This design was run with a modified .lib file in place of the original IHP SG13G2 PDK's. Gate delays, capacitances and power were changed (see the excerpt below), so these are not the results of the original IHP SG13G2. The PDK's .lef, .gds and wire RC files are unchanged.

### config.mk
export PLATFORM = ihp-sg13g2
export DESIGN_NAME = mem_access_stage_flat
export DESIGN_NICKNAME = d
export VERILOG_FILES = /design/src/rtl/riscvy_pkg.sv /design/src/rtl/mem_access_stage_if.sv /design/src/rtl/mem_wb_reg.sv /design/src/rtl/mem_access_stage.sv /design/src/flat_wrapper.sv
export SDC_FILE = /design/constraint.sdc
export NUM_CORES = 1
export LEC_CHECK = 0
export BUFFER_PORTS_ARGS = -buffer_cell sg13g2_buf_2
export CAP_MARGIN = 15
export CORE_ASPECT_RATIO = 0.75
export CORE_UTILIZATION = 49
export CTS_BUF_LIST = sg13g2_buf_16
export DETAILED_ROUTE_END_ITERATION = 10
export HOLD_SLACK_MARGIN = 0.15
export LIB_FILES = /design/modified/sg13g2_stdcell_typ_1p20V_25C.lib
export PLACE_DENSITY = 0.82
export SLEW_MARGIN = 10
export SYNTH_ARGS = -nofsm -noshare
export SYNTH_HDL_FRONTEND = slang
export SYNTH_SLANG_ARGS = --single-unit
### constraint.sdc
create_clock -name clk -period 10.8 [get_ports clk]
set_clock_uncertainty 0.05 [all_clocks]
set_input_delay 0 -clock clk [delete_from_list [all_inputs] [get_ports clk]]
set_output_delay 0 -clock clk [all_outputs]
set_load 0.05 [all_outputs]
### src/rtl/riscvy_pkg.sv
// Shared pipeline constants and the memory-stage FSM state type.
// Imported by the MEM stage, its bus interface and the MEM/WB register.
package riscvy_pkg;

   localparam int unsigned XLEN       = 64;
   localparam int unsigned REG_ADDR_W = 5;

   typedef enum logic [1:0] {
      IDLE   = 2'd0,
      ACCESS = 2'd1,
      DONE   = 2'd2
   } mem_state_t;

   // A set memwrite wins over memread; both still count as one access.
   function automatic logic is_access(input logic memread, input logic memwrite);
      return memread | memwrite;
   endfunction

endpackage

### src/rtl/mem_access_stage_if.sv
// Data-bus signals between the MEM stage (master) and the memory system (slave).
interface mem_access_stage_if;

   logic                        mem_req;
   logic                        mem_we;
   logic [riscvy_pkg::XLEN-1:0] mem_addr;
   logic [riscvy_pkg::XLEN-1:0] mem_wdata;
   logic                        mem_ready;
   logic                        mem_err;
   logic [riscvy_pkg::XLEN-1:0] mem_rdata;

   modport master (
      output mem_req, mem_we, mem_addr, mem_wdata,
      input  mem_ready, mem_err, mem_rdata
   );

   modport slave (
      input  mem_req, mem_we, mem_addr, mem_wdata,
      output mem_ready, mem_err, mem_rdata
   );

endinterface

### src/rtl/mem_wb_reg.sv
// MEM/WB pipeline register: loads every edge when not stalled, inserts a
// bubble (write enable cleared, data and rd held) when stalled.
module mem_wb_reg
   import riscvy_pkg::*;
(
   input  logic                  clk,
   input  logic                  reset,
   input  logic                  stall,
   input  logic [XLEN-1:0]       data_in,
   input  logic [REG_ADDR_W-1:0] rd_in,
   input  logic                  regwrite_in,
   output logic [XLEN-1:0]       wb_data,
   output logic [REG_ADDR_W-1:0] wb_rd,
   output logic                  wb_regwrite
);

   always_ff @(posedge clk or posedge reset) begin
      if (reset) begin
         wb_data     <= '0;
         wb_rd       <= '0;
         wb_regwrite <= 1'b0;
      end else if (stall) begin
         wb_regwrite <= 1'b0;
      end else begin
         wb_data     <= data_in;
         wb_rd       <= rd_in;
         wb_regwrite <= regwrite_in;
      end
   end

endmodule

### src/rtl/mem_access_stage.sv
// MEM pipeline stage: runs one bus transfer per memory instruction, stalls the
// front of the pipe until it completes, and feeds the MEM/WB register.
module mem_access_stage
   import riscvy_pkg::*;
(
   input  logic                  clk,
   input  logic                  reset,
   input  logic [XLEN-1:0]       alu_result,
   input  logic [XLEN-1:0]       store_data,
   input  logic [REG_ADDR_W-1:0] rd_in,
   input  logic                  memread_in,
   input  logic                  memwrite_in,
   input  logic                  memtoreg_in,
   input  logic                  regwrite_in,
   input  logic                  branch_in,
   input  logic                  zero_in,
   input  logic [XLEN-1:0]       branch_target_in,
   mem_access_stage_if.master    bus,
   output logic                  stall,
   output logic                  pcsrc,
   output logic [XLEN-1:0]       branch_target,
   output logic [XLEN-1:0]       wb_data,
   output logic [REG_ADDR_W-1:0] wb_rd,
   output logic                  wb_regwrite,
   output logic                  bus_error
);

   mem_state_t      state_q;
   mem_state_t      state_d;
   logic            access;
   logic [XLEN-1:0] load_q;
   logic [XLEN-1:0] wb_data_d;
   logic            wb_regwrite_d;

   assign access = is_access(memread_in, memwrite_in);

   always_comb begin
      state_d = state_q;
      stall   = 1'b0;
      case (state_q)
         IDLE: begin
            if (access) begin
               state_d = ACCESS;
               stall   = 1'b1;
            end
         end
         ACCESS: begin
            stall = 1'b1;
            if (bus.mem_ready) state_d = DONE;
         end
         DONE:    state_d = IDLE;
         default: state_d = IDLE;
      endcase
   end

   always_ff @(posedge clk or posedge reset) begin
      if (reset) state_q <= IDLE;
      else       state_q <= state_d;
   end

   // bus_error doubles as the captured error flag: it is only ever set in DONE.
   always_ff @(posedge clk or posedge reset) begin
      if (reset) begin
         bus.mem_req   <= 1'b0;
         bus.mem_we    <= 1'b0;
         bus.mem_addr  <= '0;
         bus.mem_wdata <= '0;
         load_q        <= '0;
         bus_error     <= 1'b0;
      end else begin
         bus_error <= 1'b0;
         if (state_q == IDLE && access) begin
            bus.mem_req   <= 1'b1;
            bus.mem_we    <= memwrite_in;
            bus.mem_addr  <= alu_result;
            bus.mem_wdata <= store_data;
         end
         if (state_q == ACCESS && bus.mem_ready) begin
            bus.mem_req <= 1'b0;
            bus.mem_we  <= 1'b0;
            load_q      <= bus.mem_rdata;
            bus_error   <= bus.mem_err;
         end
      end
   end

   assign wb_data_d     = memtoreg_in ? load_q : alu_result;
   assign wb_regwrite_d = regwrite_in & ~bus_error;

   assign pcsrc         = branch_in & zero_in & ~stall;
   assign branch_target = branch_target_in;

   mem_wb_reg u_mem_wb_reg (
      .clk         (clk),
      .reset       (reset),
      .stall       (stall),
      .data_in     (wb_data_d),
      .rd_in       (rd_in),
      .regwrite_in (wb_regwrite_d),
      .wb_data     (wb_data),
      .wb_rd       (wb_rd),
      .wb_regwrite (wb_regwrite)
   );

endmodule

### src/flat_wrapper.sv
// flat-port wrapper written by rule: the top's interface ports become plain ports
module mem_access_stage_flat import riscvy_pkg::*;
  (clk, reset, alu_result, store_data, rd_in, memread_in, memwrite_in, memtoreg_in, regwrite_in, branch_in, zero_in, branch_target_in, stall, pcsrc, branch_target, wb_data, wb_rd, wb_regwrite, bus_error, bus_mem_req, bus_mem_we, bus_mem_addr, bus_mem_wdata, bus_mem_ready, bus_mem_err, bus_mem_rdata);
  mem_access_stage_if bus_i ();
  input  logic clk;
  input  logic reset;
  input  logic [XLEN-1:0] alu_result;
  input  logic [XLEN-1:0] store_data;
  input  logic [REG_ADDR_W-1:0] rd_in;
  input  logic memread_in;
  input  logic memwrite_in;
  input  logic memtoreg_in;
  input  logic regwrite_in;
  input  logic branch_in;
  input  logic zero_in;
  input  logic [XLEN-1:0] branch_target_in;
  output logic stall;
  output logic pcsrc;
  output logic [XLEN-1:0] branch_target;
  output logic [XLEN-1:0] wb_data;
  output logic [REG_ADDR_W-1:0] wb_rd;
  output logic wb_regwrite;
  output logic bus_error;
  output wire logic [$bits(bus_i.mem_req)-1:0] bus_mem_req;
  output wire logic [$bits(bus_i.mem_we)-1:0] bus_mem_we;
  output wire logic [$bits(bus_i.mem_addr)-1:0] bus_mem_addr;
  output wire logic [$bits(bus_i.mem_wdata)-1:0] bus_mem_wdata;
  input wire logic [$bits(bus_i.mem_ready)-1:0] bus_mem_ready;
  input wire logic [$bits(bus_i.mem_err)-1:0] bus_mem_err;
  input wire logic [$bits(bus_i.mem_rdata)-1:0] bus_mem_rdata;
  assign bus_mem_req = bus_i.mem_req;
  assign bus_mem_we = bus_i.mem_we;
  assign bus_mem_addr = bus_i.mem_addr;
  assign bus_mem_wdata = bus_i.mem_wdata;
  assign bus_i.mem_ready = bus_mem_ready;
  assign bus_i.mem_err = bus_mem_err;
  assign bus_i.mem_rdata = bus_mem_rdata;
  mem_access_stage u_core (.clk(clk), .reset(reset), .alu_result(alu_result), .store_data(store_data), .rd_in(rd_in), .memread_in(memread_in), .memwrite_in(memwrite_in), .memtoreg_in(memtoreg_in), .regwrite_in(regwrite_in), .branch_in(branch_in), .zero_in(zero_in), .branch_target_in(branch_target_in), .bus(bus_i), .stall(stall), .pcsrc(pcsrc), .branch_target(branch_target), .wb_data(wb_data), .wb_rd(wb_rd), .wb_regwrite(wb_regwrite), .bus_error(bus_error));
endmodule
### ihp-sg13g2_excerpts/config.mk
# Excerpt of ihp-sg13g2/config.mk
# The design's config.mk overrides what is set with ?=.
export DONT_USE_CELLS += \
sg13g2_lgcp_1 \
sg13g2_sighold \
sg13g2_slgcp_1 \
sg13g2_dfrbp_2
export IO_PLACER_V ?= Metal2
export IO_PLACER_H ?= Metal3
export CORE_MARGIN ?= 17.5
export PLACE_DENSITY ?= 0.65
export MIN_ROUTING_LAYER    ?= Metal2
export MAX_ROUTING_LAYER    ?= Metal5
### ihp-sg13g2_excerpts/tech.lef
# Excerpt of ihp-sg13g2/lef/sg13g2_tech.lef
LAYER Metal1
  TYPE ROUTING ;
  DIRECTION HORIZONTAL ;
  PITCH 0.42 ;
  WIDTH 0.16 ;
END Metal1
LAYER Metal2
  TYPE ROUTING ;
  DIRECTION VERTICAL ;
  PITCH 0.48 ;
  WIDTH 0.20 ;
END Metal2
LAYER Metal3
  TYPE ROUTING ;
  DIRECTION HORIZONTAL ;
  PITCH 0.42 ;
  WIDTH 0.20 ;
END Metal3
LAYER Metal4
  TYPE ROUTING ;
  DIRECTION VERTICAL ;
  PITCH 0.48 ;
  WIDTH 0.20 ;
END Metal4
LAYER Metal5
  TYPE ROUTING ;
  DIRECTION HORIZONTAL ;
  PITCH 0.42 ;
  WIDTH 0.20 ;
END Metal5
# Excerpt of ihp-sg13g2/lef/sg13g2_stdcell.lef
SITE CoreSite
  CLASS CORE ;
  SIZE 0.48 BY 3.78 ;
END CoreSite
### ihp-sg13g2_excerpts/setRC.tcl
# Excerpt of ihp-sg13g2/setRC.tcl
# kohm/um and pF/um, for estimates until the routed wires are extracted.
set_layer_rc -layer Metal2 -resistance 2.53519E-03 -capacitance 1.69121E-04
set_layer_rc -layer Metal3 -resistance 1.54329E-03 -capacitance 1.82832E-04
set_layer_rc -layer Metal4 -resistance 6.31424E-04 -capacitance 1.66454E-04
set_layer_rc -layer Metal5 -resistance 6.84051E-04 -capacitance 8.57431E-05
set_wire_rc -signal -resistance 2.07259E-03 -capacitance 1.73072E-04
set_wire_rc -clock -resistance 2.48603E-03 -capacitance 1.44812E-04
### ihp-sg13g2_excerpts/modified/cells.lib
/* modified .lib (not the original values) */
/* Excerpt of the modified library that the flow read. Cells: for some kinds of gate, the type with
   the most total area after synthesis of the first run. It also covers part of the worst setup path
   after layout of the first run. Delay tables are given for some arcs of that path, cut to the rows
   and columns near its slews and loads. Of an arc's conditions, only those that set its delay on
   the path are kept. The other tables are samples, cut to their first index points. Everything else
   is left out. */
/* /design/modified/sg13g2_stdcell_typ_1p20V_25C.lib (modified) */
library (sg13g2_stdcell_typ_1p20V_25C) {
  delay_model : table_lookup;
  capacitive_load_unit (1,pf);
  leakage_power_unit : "1pW";
  time_unit : "1ns";
  voltage_unit : "1V";
  input_threshold_pct_fall : 50;
  input_threshold_pct_rise : 50;
  nom_voltage : 1.2;
  output_threshold_pct_fall : 50;
  output_threshold_pct_rise : 50;
  slew_lower_threshold_pct_fall : 20;
  slew_lower_threshold_pct_rise : 20;
  slew_upper_threshold_pct_fall : 80;
  slew_upper_threshold_pct_rise : 80;
  power_lut_template (POWER_7x7ds1) {
    variable_1 : input_transition_time;
    variable_2 : total_output_net_capacitance;
  }
  lu_table_template (TIMING_DELAY_7x7ds1) {
    variable_1 : input_net_transition;
    variable_2 : total_output_net_capacitance;
  }
  power_lut_template (passive_POWER_7x1ds1) {
    variable_1 : input_transition_time;
  }
  cell (sg13g2_a22oi_1) {
    area : 10.8486;
    cell_leakage_power : 201.354;
    pin (Y) {
      direction : "output";
      function : "!((A1*A2)+(B1*B2))";
      timing () {
        related_pin : "A1";
        timing_sense : negative_unate;
        timing_type : combinational;
        cell_rise (TIMING_DELAY_7x7ds1) {
          index_1 ("0.0186, 0.0966, 0.174");
          index_2 ("0.001, 0.0234");
          values ( \
            "0.0881427, 0.302446", \
            "0.133706, 0.356735", \
            "0.1608, 0.401924" \
          );
        }
      }
    }
    pin (A1) {
      direction : "input";
      capacitance : 0.00381744;
    }
    pin (A2) {
      direction : "input";
      capacitance : 0.0038077;
    }
    pin (B1) {
      direction : "input";
      capacitance : 0.00373658;
    }
    pin (B2) {
      direction : "input";
      capacitance : 0.00370893;
    }
  }
  cell (sg13g2_and3_1) {
    area : 12.7008;
    cell_leakage_power : 112.93;
    pin (X) {
      direction : "output";
      function : "(A*B*C)";
      timing () {
        related_pin : "A";
        timing_sense : positive_unate;
        timing_type : combinational;
        cell_rise (TIMING_DELAY_7x7ds1) {
          index_1 ("0.0186, 0.0966, 0.174");
          index_2 ("0.001, 0.0234, 0.039");
          values ( \
            "0.121366, 0.223436, 0.282786", \
            "0.164295, 0.267054, 0.326793", \
            "0.195546, 0.300378, 0.360146" \
          );
        }
      }
    }
    pin (A) {
      direction : "input";
      capacitance : 0.00251036;
    }
    pin (B) {
      direction : "input";
      capacitance : 0.00248927;
    }
    pin (C) {
      direction : "input";
      capacitance : 0.00249726;
    }
  }
  cell (sg13g2_buf_1) {
    area : 7.2576;
    pin (X) {
      direction : "output";
      function : "A";
      timing () {
        related_pin : "A";
        timing_sense : positive_unate;
        timing_type : combinational;
        cell_rise (TIMING_DELAY_7x7ds1) {
          index_1 ("0.174, 0.3294, 0.6408");
          index_2 ("0.039, 0.0648, 0.108, 0.18");
          values ( \
            "0.229347, 0.306319, 0.434904, 0.64939", \
            "0.263419, 0.340043, 0.468477, 0.682756", \
            "0.312565, 0.389092, 0.517049, 0.731191" \
          );
        }
      }
    }
    pin (A) {
      direction : "input";
      capacitance : 0.00228602;
    }
  }
  cell (sg13g2_buf_16) {
    area : 45.36;
    cell_leakage_power : 1593.2;
    pin (X) {
      direction : "output";
      function : "A";
      internal_power () {
        related_pin : "A";
        rise_power (POWER_7x7ds1) {
          index_1 ("0.0186, 0.0966, 0.174");
          index_2 ("0.001, 0.3744, 0.624");
          values ( \
            "0.106941, 0.119008, 0.119812", \
            "0.10526, 0.113635, 0.116415", \
            "0.106973, 0.1118, 0.112632" \
          );
        }
      }
    }
    pin (A) {
      direction : "input";
      capacitance : 0.0172204;
    }
  }
  cell (sg13g2_dfrbpq_1) {
    area : 48.9888;
    cell_leakage_power : 561.568;
    pin (Q) {
      direction : "output";
      function : "IQ";
      timing () {
        related_pin : "CLK";
        timing_sense : non_unate;
        timing_type : rising_edge;
        cell_rise (TIMING_DELAY_7x7ds1) {
          index_1 ("0.0186, 0.0966");
          index_2 ("0.0234, 0.039, 0.0648");
          values ( \
            "0.352274, 0.421146, 0.53542", \
            "0.412926, 0.481983, 0.595687" \
          );
        }
      }
    }
    pin (CLK) {
      direction : "input";
      capacitance : 0.0034898;
      internal_power () {
        rise_power (passive_POWER_7x1ds1) {
          index_1 ("0.0186, 0.0966");
          values ( \
            "0.0151341, 0.0146049" \
          );
        }
      }
    }
    pin (D) {
      direction : "input";
      capacitance : 0.00178872;
    }
    pin (RESET_B) {
      direction : "input";
      capacitance : 0.00640919;
    }
    ff (IQ,IQN) {
      clear : "RESET_B'";
      clocked_on : "CLK";
      next_state : "D";
    }
  }
  cell (sg13g2_inv_1) {
    area : 5.4432;
    cell_leakage_power : 56.7029;
    pin (Y) {
      direction : "output";
      function : "!(A)";
      timing () {
        related_pin : "A";
        timing_sense : negative_unate;
        timing_type : combinational;
        cell_rise (TIMING_DELAY_7x7ds1) {
          index_1 ("0.0186, 0.0966, 0.174");
          index_2 ("0.001, 0.0234, 0.039");
          values ( \
            "0.0277623, 0.114611, 0.172985", \
            "0.0537751, 0.171962, 0.232662", \
            "0.0667701, 0.217391, 0.28517" \
          );
        }
      }
    }
    pin (A) {
      direction : "input";
      capacitance : 0.00335492;
    }
  }
  cell (sg13g2_mux2_1) {
    area : 18.144;
    cell_leakage_power : 320.241;
    pin (X) {
      direction : "output";
      function : "(!S*A0)+(S*A1)";
      timing () {
        related_pin : "S";
        timing_sense : negative_unate;
        timing_type : combinational;
        when : "(A0 * !A1)";
        cell_fall (TIMING_DELAY_7x7ds1) {
          index_1 ("0.0966, 0.174, 0.3294");
          index_2 ("0.001, 0.0234");
          values ( \
            "0.300986, 0.416495", \
            "0.338216, 0.453518", \
            "0.391619, 0.507085" \
          );
        }
      }
      internal_power () {
        related_pin : "S";
        rise_power (POWER_7x7ds1) {
          index_1 ("0.0186, 0.0966");
          index_2 ("0.001, 0.0234, 0.039");
          values ( \
            "0.0126167, 0.0131457, 0.013184", \
            "0.0124897, 0.012992, 0.0130731" \
          );
        }
      }
    }
    pin (A0) {
      direction : "input";
      capacitance : 0.00319763;
    }
    pin (A1) {
      direction : "input";
      capacitance : 0.0033173;
    }
    pin (S) {
      direction : "input";
      capacitance : 0.00580786;
    }
  }
  cell (sg13g2_nand3b_1) {
    area : 12.7008;
    cell_leakage_power : 118.381;
    pin (Y) {
      direction : "output";
      function : "!(!A_N*B*C)";
      timing () {
        related_pin : "A_N";
        timing_sense : positive_unate;
        timing_type : combinational;
        cell_rise (TIMING_DELAY_7x7ds1) {
          index_1 ("0.0186, 0.0966, 0.174");
          index_2 ("0.001, 0.0234, 0.039");
          values ( \
            "0.101031, 0.21988, 0.299611", \
            "0.162558, 0.282572, 0.362572", \
            "0.201633, 0.32246, 0.402566" \
          );
        }
      }
    }
    pin (A_N) {
      direction : "input";
      capacitance : 0.00253372;
    }
    pin (B) {
      direction : "input";
      capacitance : 0.00338932;
    }
    pin (C) {
      direction : "input";
      capacitance : 0.00340842;
    }
  }
  cell (sg13g2_nor2_2) {
    area : 10.8864;
    pin (Y) {
      direction : "output";
      function : "!(A+B)";
      timing () {
        related_pin : "A";
        timing_sense : negative_unate;
        timing_type : combinational;
        cell_fall (TIMING_DELAY_7x7ds1) {
          index_1 ("0.0966, 0.174, 0.3294");
          index_2 ("0.001, 0.0234");
          values ( \
            "0.0792016, 0.148985", \
            "0.102204, 0.194057", \
            "0.133074, 0.260072" \
          );
        }
      }
    }
    pin (A) {
      direction : "input";
      capacitance : 0.00702202;
    }
    pin (B) {
      direction : "input";
      capacitance : 0.00678123;
    }
  }
  cell (sg13g2_nor3_2) {
    area : 16.3296;
    cell_leakage_power : 209.852;
    pin (Y) {
      direction : "output";
      function : "!(A+B+C)";
    }
    pin (A) {
      direction : "input";
      capacitance : 0.00696922;
    }
    pin (B) {
      direction : "input";
      capacitance : 0.00695968;
    }
    pin (C) {
      direction : "input";
      capacitance : 0.00674194;
    }
  }
  cell (sg13g2_o21ai_1) {
    area : 9.072;
    cell_leakage_power : 168.431;
    pin (Y) {
      direction : "output";
      function : "!((A1+A2)*B1)";
      timing () {
        related_pin : "B1";
        timing_sense : negative_unate;
        timing_type : combinational;
        when : "(!A1 * A2)";
        cell_rise (TIMING_DELAY_7x7ds1) {
          index_1 ("0.0186, 0.0966");
          index_2 ("0.001, 0.0234");
          values ( \
            "0.0319778, 0.126713", \
            "0.0609902, 0.179652" \
          );
        }
      }
    }
    pin (A1) {
      direction : "input";
      capacitance : 0.00276467;
    }
    pin (A2) {
      direction : "input";
      capacitance : 0.00273929;
    }
    pin (B1) {
      direction : "input";
      capacitance : 0.0026319;
    }
  }
  cell (sg13g2_or2_1) {
    area : 9.072;
    cell_leakage_power : 162.002;
    pin (X) {
      direction : "output";
      function : "(A+B)";
      timing () {
        related_pin : "A";
        timing_sense : positive_unate;
        timing_type : combinational;
        cell_rise (TIMING_DELAY_7x7ds1) {
          index_1 ("0.0186, 0.0966, 0.174");
          index_2 ("0.001, 0.0234, 0.039");
          values ( \
            "0.0682037, 0.148033, 0.200587", \
            "0.113172, 0.193634, 0.246252", \
            "0.142171, 0.223685, 0.276254" \
          );
        }
      }
    }
    pin (A) {
      direction : "input";
      capacitance : 0.00286375;
    }
    pin (B) {
      direction : "input";
      capacitance : 0.00266466;
    }
  }
}
# results with the modified .lib
Use of the excerpt's cells after synthesis of the first run:

Cells by type
* dfrbpq_1: number 267, area of all instances 13080.0 um^2
* mux2_1: number 325, area of all instances 5896.8 um^2
* buf_16: number 15, area of all instances 680.4 um^2
* buf_1: number 64, area of all instances 464.5 um^2
* o21ai_1: number 4, area of all instances 36.3 um^2
* inv_1: number 6, area of all instances 32.7 um^2
* nor3_2: number 1, area of all instances 16.3 um^2
* and3_1: number 1, area of all instances 12.7 um^2
* nand3b_1: number 1, area of all instances 12.7 um^2
* nor2_2: number 1, area of all instances 10.9 um^2
* a22oi_1: number 1, area of all instances 10.8 um^2
* or2_1: number 1, area of all instances 9.1 um^2
* other types (8): number 28, area of all instances 499.0 um^2
* all cells: number 715, area of all instances 20762.1 um^2

Worst setup path after layout of the first run, arc by arc:

Loads are pin plus wire capacitance. Wire resistance can move a delay away from a plain table lookup.

* kind: flip-flop to flip-flop
* launch clock arrival: 0.2794 ns

Arc by arc
* dfrbpq_1: timing arc CLK -> Q, edge in and out rise -> rise, input wire delay 0.0000 ns, slew at the input 0.0276 ns, fanout 5, load capacitance 0.0285 pF, cell delay 0.3817 ns, output arrival 0.6611 ns
* nor2_2: timing arc A -> Y, edge in and out rise -> fall, input wire delay 0.0001 ns, slew at the input 0.1926 ns, fanout 1, load capacitance 0.0036 pF, cell delay 0.1171 ns, output arrival 0.7783 ns
* o21ai_1: timing arc B1 -> Y, edge in and out fall -> rise, input wire delay 0.0000 ns, slew at the input 0.0752 ns, fanout 4, load capacitance 0.0206 pF, cell delay 0.1508 ns, output arrival 0.9291 ns
* buf_1: timing arc A -> X, edge in and out rise -> rise, input wire delay 0.0002 ns, slew at the input 0.2808 ns, fanout 6, load capacitance 0.0424 pF, cell delay 0.2621 ns, output arrival 1.1914 ns
* buf_1: timing arc A -> X, edge in and out rise -> rise, input wire delay 0.0001 ns, slew at the input 0.1909 ns, fanout 8, load capacitance 0.0599 pF, cell delay 0.2936 ns, output arrival 1.4852 ns
* buf_1: timing arc A -> X, edge in and out rise -> rise, input wire delay 0.0029 ns, slew at the input 0.2657 ns, fanout 7, load capacitance 0.0444 pF, cell delay 0.2647 ns, output arrival 1.7528 ns
* buf_1: timing arc A -> X, edge in and out rise -> rise, input wire delay 0.0007 ns, slew at the input 0.1993 ns, fanout 8, load capacitance 0.0691 pF, cell delay 0.3238 ns, output arrival 2.0772 ns
* buf_1: timing arc A -> X, edge in and out rise -> rise, input wire delay 0.0018 ns, slew at the input 0.3052 ns, fanout 8, load capacitance 0.0687 pF, cell delay 0.3456 ns, output arrival 2.4247 ns
* mux2_1: timing arc S -> X, edge in and out rise -> fall, input wire delay 0.0006 ns, slew at the input 0.3035 ns, fanout 1, load capacitance 0.0166 pF, cell delay 0.4627 ns, output arrival 2.8880 ns

* data arrival time: 2.8884 ns
* required time: 10.7966 ns
* slack: 7.9082 ns

# results with the modified .lib
==> qor_table.md, run 1 <==
| Parameter | Value |
|:---|:---|
| Crit path cell chain | nor2_2 > o21ai_1 > buf_1 > buf_1 > buf_1 > buf_1 > buf_1 > mux2_1 |
| Combinational group share of total power | 0.274 |
| Maximum clock frequency | 345.8 MHz |
| Total of max-cap violations | 0 |
| Area of the die | 58160 um^2 |
| Most common library cell in the layout ignoring fill and taps | sg13g2_buf_2 |
| Number of global-route vias before repair | 9338 |
| Post-route insts no fill | 1430 |
| Slew Limit Fails | 0 |
| Setup fix buffers added after clock tree synthesis | 0 |
| Count of final hold-check violations | 0 |
| Required @ worst endpoint | 10.80 ns |
| Global-route layer with the greatest usage | Metal2 |
| Count of vias placed by the detailed router | 9099 |
| Clock sink count | 267 |
| Antenna violations before repair | 0 |
| Worst ir drop on vdd | 2391 uV |
| Synthesis-to-layout area growth | 45.27% |
| Fin Setup TNS | 0 ns |
| Final period util | 0.2678 |
| Pins over their fanout limit | 0 |
| Metal2 track demand over resource | 0.3319 |
| Category of the critical setup timing path | flop to flop |
| Leading cell types in the layout, fill and taps excluded | sg13g2_buf_2 (409), sg13g2_mux2_1 (325), sg13g2_dlygate4sd3_1 (267), sg13g2_dfrbpq_1 (267), sg13g2_buf_1 (91) |
| Max transition margin | 0.7278 |
| Net count, final | 1696 |
| Least-Margin Pin Slew | 0.6824 ns |
| Gr usage total | 0.1325 |
| Share of the yosys chip area belonging to registers | 0.6300 |
| Warnings, synthesis | 1 |
| Total of flip-flops plus latches after synthesis | 267 |
| HPWL after detailed placement | 36390 um |
| Effective utilization at floorplan | 0.5036 |
| Core Box Area | 41230 um^2 |
| Well-tap cell count | 0 |
| Vias/cell | 6.363 |
| Gate count of the mapped netlist | 715 |
| Worst-path cell with the longest stage delay | sg13g2_mux2_1 |
| Maximum fanout count along the critical path | 8 |
| Post-synthesis cell area | 20760 um^2 |
| Sw Ratio | 0.2466 |
| Most frequent cell on the critical path | sg13g2_buf_1 |
| Global-route wire length before repair | 85800 um |
| CTS tree | built |
| Die Ht | 213.3 um |
| Buffer depth of the longest clock path | 3 |
| Syn Nets | 986 |
| Routing usage on Metal3 | 0.2015 |
| Top-level I/O count | 538 |
| Share of post-route cells with drive strength above 1 | 0.3231 |
| Overall overflow remaining after global route | 0 |
| DRC | 0 |
| Number of antenna cells inserted | 0 |
| Instance count after placement with tap cells included | 1113 |
| Status | complete, no violations |
| Total power divided by cell area | 186.7 nW/um^2 |
| Chip Width | 272.7 um |
| Clock root buffer | sg13g2_buf_16 |
| Sequential power share | 0.487 |
| Placement Rows | 46 |
| Reported leakage power | 1218 nW |
| H-tree levels | 3 |
| Synth unique cells | 20 |
| Global placement routability congestion | 0.5965 |
| Unrepaired setup endpoints after global routing | no |
| Startpoint Class | flop |
| Endpoint arrival time on the critical path | 2.89 ns |
| Power dissipated by switching net loads | 1.388 mW |
| Clock Power Share | 0.238 |
| Reg clk slew, reported paths | 0.03 ns |
| Hold Crit Class | input port to flop |
| GR Metal4 Demand/Resource | 0.01041 |
| Final routed wire length divided by cell count | 45.93 um |
| DRC violation total after the first TritonRoute iteration | 704 |
| Kind of capture point of the worst setup path | flop |
| ANT nets after route | 0 |
| Post-placement cell area | 23530 um^2 |
| Largest incremental delay on the critical path | 0.46 ns |
| Number of iterations in the first detailed-routing pass | 5 |
| Input/output buffers | 409 |
| Total wire length after detailed routing | 65690 um |
| Number of filler cells placed in the layout | 1388 |
| Clock latency on the worst-skew pair | 0.28 ns |
| Layout Cell Area excl Fill | 30160 um^2 |
| Final Setup Violations | 0 |
| Post-Synthesis Mean Instance Area | 29.04 um^2 |
| Maximum number of pins on one net before global-route repair | 9 |
| TritonCTS Buffers | 43 |
| Tmin final | 2.892 ns |
| Internal Dissipation | 4.241 mW |
## final timing paths
path,start,endpoint,slack (ns),depth (start not counted)
setup / recovery,u_core.state_q[0],u_core.bus.mem_wdata[1],7.91,8
hold / removal,memread_in,u_core.state_q[0],0.24,3
setup reg to reg,u_core.state_q[0],u_core.bus.mem_wdata[1],7.91,8
hold reg to reg,u_core.bus.mem_req,u_core.bus.mem_req,0.47,2
max in group asynchronous,reset,u_core.u_mem_wb_reg.wb_data[35],8.16,10
min in group asynchronous,reset,u_core.load_q[13],0.48,3
## layer usage
metal / wire [um] / share of wire
Metal2: 34790 / 0.53
Metal3: 27430 / 0.42
Metal4: 3475 / 0.053
Metal5: 0 / 0
## what timing repair did
action                                 4_1_cts  5_1_grt
endpoints found under the hold margin      287       33
resized for setup                            0        0
hold buffers                               233       34
## kinds of logic (layout without fill, tap and decap cells)
group / count (synthesis) / after routing / share of synthesized area
compound gates: 6 / 6 / 0.002707
buf+inv: 109 / 824 / 0.07900
mux: 325 / 325 / 0.2840
simple gates: 8 / 8 / 0.004282
flops: 267 / 267 / 0.6300
## critical path, delay by kind of cell, from the launching register on
family	cells	cell delay, ns
DFF	1	0.38
and+or+nand+nor	1	0.12
AOI/OAI and AO/OA	1	0.15
buffers and inverters	5	1.48
muxes	1	0.46
## synth_stat cells
cell type / instances / share of area
sg13g2_mux2_1: 325 / 0.28
sg13g2_dfrbpq_1: 267 / 0.63
sg13g2_buf_1: 64 / 0.022
sg13g2_buf_16: 15 / 0.033
sg13g2_buf_8: 14 / 0.016
sg13g2_buf_4: 8 / 0.0056
sg13g2_inv_1: 6 / 0.0016
sg13g2_o21ai_1: 4 / 0.0017
sg13g2_a21oi_1: 1 / 0.00044
sg13g2_a22oi_1: 1 / 0.00052
sg13g2_and2_1: 1 / 0.00044
sg13g2_and3_1: 1 / 0.00061
sg13g2_buf_2: 1 / 0.00044
sg13g2_inv_2: 1 / 0.00035
sg13g2_nand3b_1: 1 / 0.00061
sg13g2_nor2_2: 1 / 0.00052
sg13g2_nor2b_1: 1 / 0.00044
sg13g2_nor3_1: 1 / 0.00044
sg13g2_nor3_2: 1 / 0.00079
sg13g2_or2_1: 1 / 0.00044
## stage by stage
| stage | power (mW) | setup WS [ns] | hold slack [ns] | utilization |
|---|---|---|---|---|
| after global placement | 4.083 | 8.221 | -0.04980 | 0.5708 |
| after global routing | 5.730 | 7.772 | 0.2510 | 0.7315 |
| after CTS | 5.517 | 8.054 | -0.01676 | 0.7181 |
| after detailed placement | 4.107 | 8.078 | -0.04980 | 0.5708 |
| after floorplan | 3.805 | 2.059 | 0.07505 | - |
| final | 5.630 | 7.908 | 0.2401 | 0.7315 |
## area by class of cell
type,count,area [um^2],area share
timing repair buffer,767,8731,0.2895
multi-input combinational,339,6042,0.2003
sequential,267,13080,0.4337
inverter,7,39.92,0.001323
clock buffer,50,2268,0.07520
## flip-flops by register name (all words and copies together), names as in the netlist
register and count:
u_core.bus.mem_we 1, u_core.bus_error 1, u_core.u_mem_wb_reg.wb_regwrite 1, u_core.bus.mem_req 1, u_core.load_q 64, u_core.u_mem_wb_reg.wb_data 64
u_core.u_mem_wb_reg.wb_rd 5, u_core.state_q 2, u_core.bus.mem_wdata 64, u_core.bus.mem_addr 64
## power by group through the flow
| stage | combinational [mW] | clock (mW) | sequential [mW] |
|---|---|---|---|
| 4_1_cts | 1.49 | 1.32 | 2.71 |
| 5_1_grt | 1.59 | 1.37 | 2.77 |
| 3_5_place_dp | 1.39 | 0 | 2.72 |
| 2_1_floorplan | 0.571 | 0 | 3.23 |
| 6_report | 1.54 | 1.34 | 2.74 |
| 3_3_place_gp | 1.37 | 0 | 2.72 |
Power figures use the tool's default switching activity.
==> inputs of run 2 (changes only) <==
- CORE_UTILIZATION: 49 -> 44
- PLACE_DENSITY: 0.82 -> 0.78
- clock period: 10.8 -> 2.4 ns (I/O delays scaled with it)
# results with the modified .lib
==> run 2 against run 1 <==
Sequential power rose to 4.5 times the previous value. Fmax increased by 41%. Worst hold slack got worse by 0.030 ns. First-iteration DRC count decreased by 18%. Combinational power grew to 4.5 times the previous value. Core utilization is 7.6 points lower. Power grew to 4.5 times the previous value. Non-clock buffer count is 22 higher. Flip-flop and latch count is the same. Design area rose by 0.85%. Highest routed layer is now Metal5.
==> qor_table.md, run 2 (synthesis gave the netlist of run 1 again) <==
| Parameter | Value | Change |
|:---|:---|:---|
| Status | complete, no violations | unchanged |
| Maximum number of pins on one net before global-route repair | 9 | unchanged |
| Largest incremental delay on the critical path | 0.50 ns | was 0.46 ns |
| Antenna violations before repair | 0 | unchanged |
| Net count, final | 1718 | was 1696 |
| Metal4 routed wirelength | 2287 um | was 3475 um |
| Leading cell types in the layout, fill and taps excluded | sg13g2_buf_2 (422), sg13g2_mux2_1 (325), sg13g2_dfrbpq_1 (267), sg13g2_dlygate4sd3_1 (266), sg13g2_buf_1 (95) | was sg13g2_buf_2 (409), sg13g2_mux2_1 (325), sg13g2_dlygate4sd3_1 (267), sg13g2_dfrbpq_1 (267), sg13g2_buf_1 (91) |
| Well-tap cell count | 0 | unchanged |
| DRC violation total after the first TritonRoute iteration | 580 | was 704 |
| Setup fix buffers added after clock tree synthesis | 0 | unchanged |
| Total wire length after detailed routing | 61630 um | was 65690 um |
| TritonCTS Buffers | 43 | unchanged |
| Total power divided by cell area | 827.3 nW/um^2 | was 186.7 nW/um^2 |
| Effective utilization at floorplan | 0.4474 | was 0.5036 |
| Routing usage on Metal3 | 0.1833 | was 0.2015 |
| Worst-path cell with the longest stage delay | sg13g2_mux2_1 | unchanged |
| Post-layout total power | 25.17 mW | was 5.630 mW |
| Tmin final | 2.051 ns | was 2.892 ns |
| Least-Margin Pin Slew | 0.4099 ns | was 0.6824 ns |
| Gr usage total | 0.1154 | was 0.1325 |
| Clock root buffer | sg13g2_buf_16 | unchanged |
| Number of iterations in the first detailed-routing pass | 4 | was 5 |
| Vias/cell | 6.055 | was 6.363 |
| Global-route wire length before repair | 82040 um | was 85800 um |
| Buffer depth of the longest clock path | 3 | unchanged |
| Number of antenna cells inserted | 0 | unchanged |
| Metal3 wire len | 26770 um | was 27430 um |
| Hold Crit Class | input port to async pin | was input port to flop |
| Count of final hold-check violations | 0 | unchanged |
| HPWL after detailed placement | 37370 um | was 36390 um |
| Global-route layer with the greatest usage | Metal2 | unchanged |
| Clock sink count | 267 | unchanged |
| Placement Rows | 49 | was 46 |
| # resized after CTS | 0 | unchanged |
| Worst ir drop on vdd | 8025 uV | was 2391 uV |
| Count of vias placed by the detailed router | 8792 | was 9099 |
| Synthesis-to-layout area growth | 46.51% | was 45.27% |
| Total of max-cap violations | 0 | unchanged |
| Kind of capture point of the worst setup path | flop | unchanged |
| Maximum fanout count along the critical path | 8 | unchanged |
| Input/output buffers | 409 | unchanged |
| Max transition margin | 0.8365 | was 0.7278 |
| H-tree levels | 3 | unchanged |
| Number of global-route vias before repair | 9250 | was 9338 |
| Area of the die | 63780 um^2 | was 58160 um^2 |
| Number of filler cells placed in the layout | 1854 | was 1388 |
| Global placement routability congestion | 0.6072 | was 0.5965 |
| Unrepaired setup endpoints after global routing | no | unchanged |
| Startpoint Class | flop | unchanged |
| Final Setup Violations | 0 | unchanged |
| Reg clk slew, reported paths | 0.03 ns | about the same |
| Slew Limit Fails | 0 | unchanged |
| Maximum clock frequency | 487.6 MHz | was 345.8 MHz |
| Reported leakage power | 1555 nW | was 1218 nW |
| DRT Metal2 WL | 32450 um | was 34790 um |
| Endpoint arrival time on the critical path | 2.01 ns | was 2.89 ns |
| Final period util | 0.8546 | was 0.2678 |
| Core Box Area | 46410 um^2 | was 41230 um^2 |
| Final routed wire length divided by cell count | 42.44 um | was 45.93 um |
| Most common library cell in the layout ignoring fill and taps | sg13g2_buf_2 | unchanged |
| Pins over their fanout limit | 0 | unchanged |
| Category of the critical setup timing path | flop to flop | unchanged |
| Top-level I/O count | 538 | unchanged |
| ANT nets after route | 0 | unchanged |
| Overall overflow remaining after global route | 0 | unchanged |
| CTS tree | built | unchanged |
| Crit path cell chain | nor2_2 > o21ai_1 > buf_8 > buf_2 > buf_1 > mux2_1 | was nor2_2 > o21ai_1 > buf_1 > buf_1 > buf_1 > buf_1 > buf_1 > mux2_1 |
| Hold buffers post-CTS | 238 | was 233 |
| Chip Width | 285.8 um | was 272.7 um |
| Final hold slack | 0.2100 ns | was 0.2401 ns |
| Fin Setup TNS | 0 ns | unchanged |
| Clock latency on the worst-skew pair | 0.29 ns | was 0.28 ns |
| Metal2 track demand over resource | 0.2824 | was 0.3319 |
| Required @ worst endpoint | 2.36 ns | was 10.80 ns |
| GR Metal4 Demand/Resource | 0.007001 | was 0.01041 |
| Final cell utilization of the core | 0.6554 | was 0.7315 |
| Share of post-route cells with drive strength above 1 | 0.3320 | was 0.3231 |
| Die Ht | 223.1 um | was 213.3 um |
| DRC | 0 | unchanged |
-- run 2: cell count changes in the layout (fill, tap and decap cells not counted) --
cell,delta
sg13g2_inv_8,+1
sg13g2_inv_1,-1
sg13g2_buf_1,+4
sg13g2_dlygate4sd3_1,-1
sg13g2_buf_8,+3
sg13g2_buf_2,+13
sg13g2_buf_4,+3
-- run 2: critical path, delay by kind of cell, from the launching register on --
kind | cells | cell delay, ns
buffers and inverters | 3 | 0.58
AO/OA/AOI/OAI | 1 | 0.15
AND/OR/NAND/NOR | 1 | 0.12
multiplexers | 1 | 0.50
flip-flops | 1 | 0.38
-- run 2: metrics by stage --
stage	setup slack, ns	area (um^2)	cells
after detailed placement	0.4530	23810	1136
final	0.3490	30420	1452
after global routing	0.2461	30420	1452
after floorplan	0.9060	20770	715
after CTS	0.4435	29960	1424
after global placement	0.5323	23810	1136
-- run 2: cell type report --
| type | instances | area [um^2] | area share |
|---|---|---|---|
| Timing Repair Buffer | 789 | 8976 | 0.2951 |
| Inverter | 7 | 52.62 | 0.001730 |
| Multi-Input combinational cell | 339 | 6042 | 0.1986 |
| Sequential cell | 267 | 13080 | 0.4300 |
| Clock buffer | 50 | 2268 | 0.07456 |
-- run 2: path summary, 6_finish.rpt --
path	start	end	slack, ns	cells past startpoint
max	u_core.state_q[0]	u_core.bus.mem_wdata[19]	0.35	6
min reg2reg	u_core.bus.mem_req	u_core.bus.mem_req	0.43	2
min in group clk	memread_in	u_core.bus.mem_req	0.21	4
min	reset	u_core.bus.mem_addr[6]	0.21	3
max in group asynchronous	reset	u_core.bus.mem_wdata[47]	1.37	5
max reg2reg	u_core.state_q[0]	u_core.bus.mem_wdata[19]	0.35	6
-- run 2: power breakdown --
part           total [mW]  switching (mW)  internal [mW]
logic                6.91            3.68           3.22
clock network        5.99            1.56           4.42
registers            12.3           0.785           11.5
-- run 2: layer usage --
layer   part of all wire  vias up
Metal5            0.0019        -
Metal4             0.037       12
Metal3              0.43      275
Metal2              0.53     4367
Metal1                 -     4138
